$ cat src/rtl/op_share_arbiter_bw16_req4.sv
// Round-robin arbiter sharing one ST/RD/RES operation unit among four requesters.
// Optional watchdog on the unit's completion is enabled by defining OP_ARB_TIMEOUT_EN.
module op_share_arbiter_bw16_req4 #(
  parameter int unsigned BW      = 16,
  parameter int unsigned NREQ    = 4,
  parameter int unsigned TIMEOUT = 1024
) (
  input  logic               i_clk,
  input  logic               i_rst_n,
  input  logic [NREQ-1:0]    i_req,
  input  logic [NREQ*BW-1:0] i_req_in0,
  input  logic [NREQ*BW-1:0] i_req_in1,
  input  logic [NREQ*BW-1:0] i_req_in2,
  output logic [NREQ-1:0]    o_rd,
  output logic [NREQ*BW-1:0] o_res,
  output logic [NREQ-1:0]    o_err,
  output logic               o_op_st,
  output logic [BW-1:0]      o_op_in0,
  output logic [BW-1:0]      o_op_in1,
  output logic [BW-1:0]      o_op_in2,
  input  logic               i_op_rd,
  input  logic [BW-1:0]      i_op_res
);

  typedef enum logic [1:0] {StIdle, StStart, StWait} state_e;

  state_e            r_state, w_state_d;
  logic [NREQ-1:0]   r_pending, w_pending_d;
  logic [1:0]        r_ptr, w_ptr_d;
  logic [1:0]        r_winner, w_winner_d;
  logic [NREQ-1:0]   r_req_old;
  logic              r_op_rd_old;
  logic [NREQ-1:0]   r_rd, w_rd_d;
  logic [NREQ*BW-1:0] r_res, w_res_d;
  logic              r_op_st, w_op_st_d;
  logic [BW-1:0]     r_op_in0, w_op_in0_d;
  logic [BW-1:0]     r_op_in1, w_op_in1_d;
  logic [BW-1:0]     r_op_in2, w_op_in2_d;

  logic [NREQ-1:0]   w_req_edge;
  logic              w_done;
  logic              w_grant_vld;
  logic [1:0]        w_grant_idx;
  logic [1:0]        w_cand;

  // An edge only counts while the requester is idle, using RD before this cycle's update.
  assign w_req_edge = i_req & ~r_req_old & r_rd;
  assign w_done     = ~r_op_rd_old & i_op_rd;

`ifdef OP_ARB_TIMEOUT_EN
  localparam logic [15:0] TimeoutLast = 16'(TIMEOUT - 1);
  logic [15:0]     r_cnt, w_cnt_d;
  logic [NREQ-1:0] r_err, w_err_d;
  assign o_err = r_err;
`else
  logic [31:0] w_unused_timeout;
  assign w_unused_timeout = 32'(TIMEOUT);
  assign o_err = '0;
`endif

  // First pending index at or after the pointer, cyclically.
  always_comb begin
    w_grant_vld = 1'b0;
    w_grant_idx = r_ptr;
    w_cand      = r_ptr;
    for (int k = NREQ - 1; k >= 0; k--) begin
      w_cand = r_ptr + 2'(k);
      if (r_pending[w_cand]) begin
        w_grant_vld = 1'b1;
        w_grant_idx = w_cand;
      end
    end
  end

  always_comb begin
    w_state_d   = r_state;
    w_pending_d = r_pending | w_req_edge;
    w_ptr_d     = r_ptr;
    w_winner_d  = r_winner;
    w_rd_d      = r_rd & ~w_req_edge;
    w_res_d     = r_res;
    w_op_st_d   = r_op_st;
    w_op_in0_d  = r_op_in0;
    w_op_in1_d  = r_op_in1;
    w_op_in2_d  = r_op_in2;
`ifdef OP_ARB_TIMEOUT_EN
    w_cnt_d     = r_cnt;
    w_err_d     = r_err & ~w_req_edge;
`endif
    case (r_state)
      StIdle: begin
        if (w_grant_vld) begin
          w_winner_d = w_grant_idx;
          w_op_in0_d = i_req_in0[w_grant_idx*BW +: BW];
          w_op_in1_d = i_req_in1[w_grant_idx*BW +: BW];
          w_op_in2_d = i_req_in2[w_grant_idx*BW +: BW];
          w_op_st_d  = 1'b1;
          w_state_d  = StStart;
`ifdef OP_ARB_TIMEOUT_EN
          w_cnt_d    = '0;
`endif
        end
      end
      // Start stays high through this cycle; it drops on the first WAIT edge.
      StStart: w_state_d = StWait;
      StWait: begin
        w_op_st_d = 1'b0;
        if (w_done) begin
          w_res_d[r_winner*BW +: BW] = i_op_res;
          w_rd_d[r_winner]           = 1'b1;
          w_pending_d[r_winner]      = 1'b0;
          w_ptr_d                    = r_winner + 2'd1;
          w_state_d                  = StIdle;
        end
`ifdef OP_ARB_TIMEOUT_EN
        else if (r_cnt == TimeoutLast) begin
          w_res_d[r_winner*BW +: BW] = {BW{1'b1}};
          w_err_d[r_winner]          = 1'b1;
          w_rd_d[r_winner]           = 1'b1;
          w_pending_d[r_winner]      = 1'b0;
          w_ptr_d                    = r_winner + 2'd1;
          w_state_d                  = StIdle;
        end else begin
          w_cnt_d = r_cnt + 16'd1;
        end
`endif
      end
      default: w_state_d = StIdle;
    endcase
  end

  always_ff @(posedge i_clk) begin
    if (!i_rst_n) begin
      r_state     <= StIdle;
      r_pending   <= '0;
      r_ptr       <= '0;
      r_winner    <= '0;
      r_req_old   <= '0;
      r_op_rd_old <= 1'b0;
      r_rd        <= '1;
      r_res       <= '0;
      r_op_st     <= 1'b0;
      r_op_in0    <= '0;
      r_op_in1    <= '0;
      r_op_in2    <= '0;
`ifdef OP_ARB_TIMEOUT_EN
      r_cnt       <= '0;
      r_err       <= '0;
`endif
    end else begin
      r_state     <= w_state_d;
      r_pending   <= w_pending_d;
      r_ptr       <= w_ptr_d;
      r_winner    <= w_winner_d;
      r_req_old   <= i_req;
      r_op_rd_old <= i_op_rd;
      r_rd        <= w_rd_d;
      r_res       <= w_res_d;
      r_op_st     <= w_op_st_d;
      r_op_in0    <= w_op_in0_d;
      r_op_in1    <= w_op_in1_d;
      r_op_in2    <= w_op_in2_d;
`ifdef OP_ARB_TIMEOUT_EN
      r_cnt       <= w_cnt_d;
      r_err       <= w_err_d;
`endif
    end
  end

  assign o_rd     = r_rd;
  assign o_res    = r_res;
  assign o_op_st  = r_op_st;
  assign o_op_in0 = r_op_in0;
  assign o_op_in1 = r_op_in1;
  assign o_op_in2 = r_op_in2;

endmodule

$ cat config.mk
export PLATFORM = asap7
export DESIGN_NAME = op_share_arbiter_bw16_req4
export DESIGN_NICKNAME = d
export VERILOG_FILES = /design/src/rtl/op_share_arbiter_bw16_req4.sv
export SDC_FILE = /design/constraint.sdc
export NUM_CORES = 1
export LEC_CHECK = 0
export BUFFER_PORTS_ARGS = -buffer_cell BUFx2_ASAP7_75t_R
export CAP_MARGIN = 20
export CORE_AREA = 0.5 0.5 14.7 14.9
export CORNER = BC
export DETAILED_ROUTE_END_ITERATION = 6
export DIE_AREA = 0 0 15.2 15.4
export PLACE_DENSITY = 0.82
export SYNTH_ARGS = -nofsm -noshare
export SYNTH_HDL_FRONTEND = slang
export SYNTH_SLANG_ARGS = --single-unit
$ cat constraint.sdc
# times in ps, capacitances in fF
create_clock -name i_clk -period 270 [get_ports i_clk]
set_clock_uncertainty 20 [all_clocks]
set_input_delay 13.5 -clock i_clk [delete_from_list [all_inputs] [get_ports i_clk]]
set_output_delay 13.5 -clock i_clk [all_outputs]
set_load 1 [all_outputs]
==> reports/results.tsv <==
stage	metric	value	unit
outcome	failed_checks	setup timing	
synth	synth-seq-area-share	0.391	
sta	hold_viol	0	
setup_path	cp-start-kind	flip-flop	
clock_network	cts_resized	0	
finish	seqCellArea	38.5	um2
finish	fin_cells	1770	
setup_path	crit_chain	INVx2 > AO221x1 > AO21x2 > BUFx3 > AND2x2 > OR3x1 > BUFx2 > OA211x2 > BUFx2	
synth	avgSynthCellArea	0.120	um2
synth	synth_adder_area_share	0	
detailed_routing	drc_errors	0	
setup_path	crit_required	309	ps
global_routing	first_global_vias	9782	
place	dp_hpwl	1870	um
floorplanning	start_util	0.486	
pwr	total_power	2.82	mW
synth	synth_comb_area_leader	compound AO/OA/AOI/OAI gates	
clock_network	tritoncts	done	
pwr	p_leak	108	nW
synth	ys_warn_count	1	
finish	drive_above_1_share	0.679	
pwr	vdd_drop_max	7.75	mV
pwr	switchingPower	0.829	mW
detailed_routing	wl_per_cell	2.44	um
setup_path	critical-path-max-stage-delay	54	ps
pwr	power_frac_seq	0.320	
setup_path	crit_type	reg -> reg	
global_routing	grt_pass1_wl	4620	um
finish	finalNetCount	1866	
floorplanning	num_rows	53	
floorplanning	fp.dieW	15.2	um
synth	synth_xor_area_frac	0.00163	
setup_path	critPathMaxFanout	25	
clock_network	root_buffer	BUFx4	
global_routing	grt_overflow	0	
sta	slew_headroom	0.739	
finish	final_common_cell	BUFx2	
finish	syn2layout_area_growth	69.6	%
detailed_routing	viasPerCell	7.04	
sta	holdWs	1.72	ps
pwr	switching_share	0.294	
pwr	combPwrFrac	0.356	
synth	synth-simple-area-share	0.232	
setup_path	path_common_cell	BUFx2	
synth	yosysTopAreaCellShare	0.391	
min_path	hp-class	in -> reg	
finish	antenna_cells	0	
sta	tightest_slew	83.6	ps
job	cap_violations	0	
sta	finalCritPeriodShare	1.02	
setup_path	crit_slowest_cell	DFFHQNx1	
clock_network	clock_latency	63	ps
pwr	power.density	16900	nW/um2
clock_network	clk_pin_slew_worst_paths	12	ps
clock_network	cts_buffers	17	
synth	synth-seq-cells	132	
synth	synth_area_leader_cell	DFFHQNx1	
detailed_routing	drt-total-wl	4320	um
detailed_routing	vias	12458	
floorplanning	die_h	15.4	um
clock_network	cts.sinks	132	
detailed_routing	drtPass1Iterations	4	
setup_path	worst_ep_arrival_time	314	ps
detailed_routing	antenna_left	0	
finish	layout_common_cells	BUFx2, DFFHQNx1, INVx1	
sta	setup_slack	-4.88	ps
clock_network	clk_path_buf_depth	2	
outcome	outcome	finished, violations left	
synth	synthCells	818	
clock_network	htree_levels	4	
place	place.gp.congestion	0.596	
synth	syn_area	98.5	um2
finish	multi_input_area	48.5	um2
sta	fmax	3.64	GHz
place	port_buffers	331	
sta	fin_crit	275	ps
setup_path	end_kind	flip-flop	
floorplanning	die_area	234	um2
floorplanning	core	202	um2
sta	setup_viol	4	
synth	synth_compound_area_frac	0.259	
pwr	clockPowerShare	0.324	
pwr	p_int	1.99	mW
detailed_routing	drt-initial-drc-count	400	
synth	synth_cell_types	26	
global_routing	grt_max_degree	61	
synth	synth.area.top_cells	DFFHQNx1, OA211x2, AND2x2	
place	dp.cells	1207	
floorplanning	ios	336	
sta	drv_slew	0	
global_routing	grt.total_usage	0.152	
finish	fillers	732	
[sequential cells by signal (all words and copies together) (netlist names)]
name	flops
o_res	64
o_op_st	1
o_op_in2	16
r_req_old	4
r_state	2
r_winner	2
o_rd	4
o_op_in1	16
r_op_rd_old	1
r_pending	4
r_ptr	2
o_op_in0	16
[final cells by class]
cell class,instances,share of cell area
Sequential cell,132,0.230
Tie cell,4,0.00105
Multi-Input combinational cell,486,0.290
Clock buffer,23,0.0306
Inverter,131,0.0347
Timing Repair Buffer,879,0.387
Clock inverter,9,0.00786
Tap cell,106,0.0185
[per-layer routing]
metal	global-route usage	up-vias	routed length [um]
M2	0.300	6011	1020
M5	0.0453	4	503
M3	0.320	1571	2140
M1	-	4399	-
M7	0	-	1
M6	0	2	4
M4	0.0746	471	651
[path summary, 6_finish.rpt]
| check | startpoint | to | slack [ps] | cells past startpoint |
|---|---|---|---|---|
| setup / recovery | r_ptr[1] | o_op_in1[15] | -5 | 9 |
| hold reg to reg | o_res[46] | o_res[46] | 37 | 2 |
| setup reg to reg | r_ptr[1] | o_op_in1[15] | -5 | 9 |
| hold / removal | i_req_in0[53] | o_op_in0[5] | 2 | 6 |
[synth_stat cells]
master and n:
AO21x1 95, NAND2x1 70, AND4x1 1, AND2x4 9, XOR2x2 1, OR3x1 15, BUFx2 44, AND3x2 3
BUFx3 20, INVx1 126, AND2x2 102, OA211x2 80, AO21x2 1, OA21x2 9, AOI21x1 3, BUFx12f 1
AND3x1 51, AO221x1 37, BUFx6f 3, AND3x4 1, AO32x2 1, TIELOx1 1, INVx2 5, OR2x2 1
AO221x2 6, DFFHQNx1 132
[kinds of logic (layout without fill, tap and decap cells)]
| logic type | count (synthesis) | in the layout |
|---|---|---|
| and+or+nand+nor | 253 | 253 |
| AOI/OAI and AO/OA | 232 | 232 |
| buffers and inverters | 199 | 1042 |
| DFF | 132 | 132 |
| other | 1 | 4 |
| xor gates and xnor gates | 1 | 1 |
[critical path, delay by kind of cell (launching register included)]
kind,cells,cell delay [ps]
compound gates,3,80
flops,1,54
simple gates,2,44
buf+inv,4,66
[power by group through the flow]
stage | sequential, mW | combinational [mW] | clock [mW]
finish | 0.901 | 1.00 | 0.913
floorplan | 0.914 | 0.491 | 0
global route | 0.902 | 1.02 | 0.936
detailed placement | 0.918 | 0.653 | 0
global placement | 0.916 | 0.651 | 0
CTS | 0.895 | 0.773 | 0.907
[per-stage QoR]
stage	instance area (um2)	TNS, ps	setup WS (ps)	util
after floorplan	98.6	0	50.6	-
after global placement	122	0	34.7	0.602
after detailed placement	122	0	31.9	0.602
after CTS	147	0	20.2	0.725
after global routing	167	-28.1	-6.77	0.825
final	167	-10.8	-4.88	0.825
[timing repair]
| action | CTS | global route |
|---|---|---|
| setup buffers | 0 | 0 |
| hold buffers | 252 | 279 |
| hold endpoints to repair | 130 | 59 |
No activity file was read; power rests on OpenSTA's default activity.
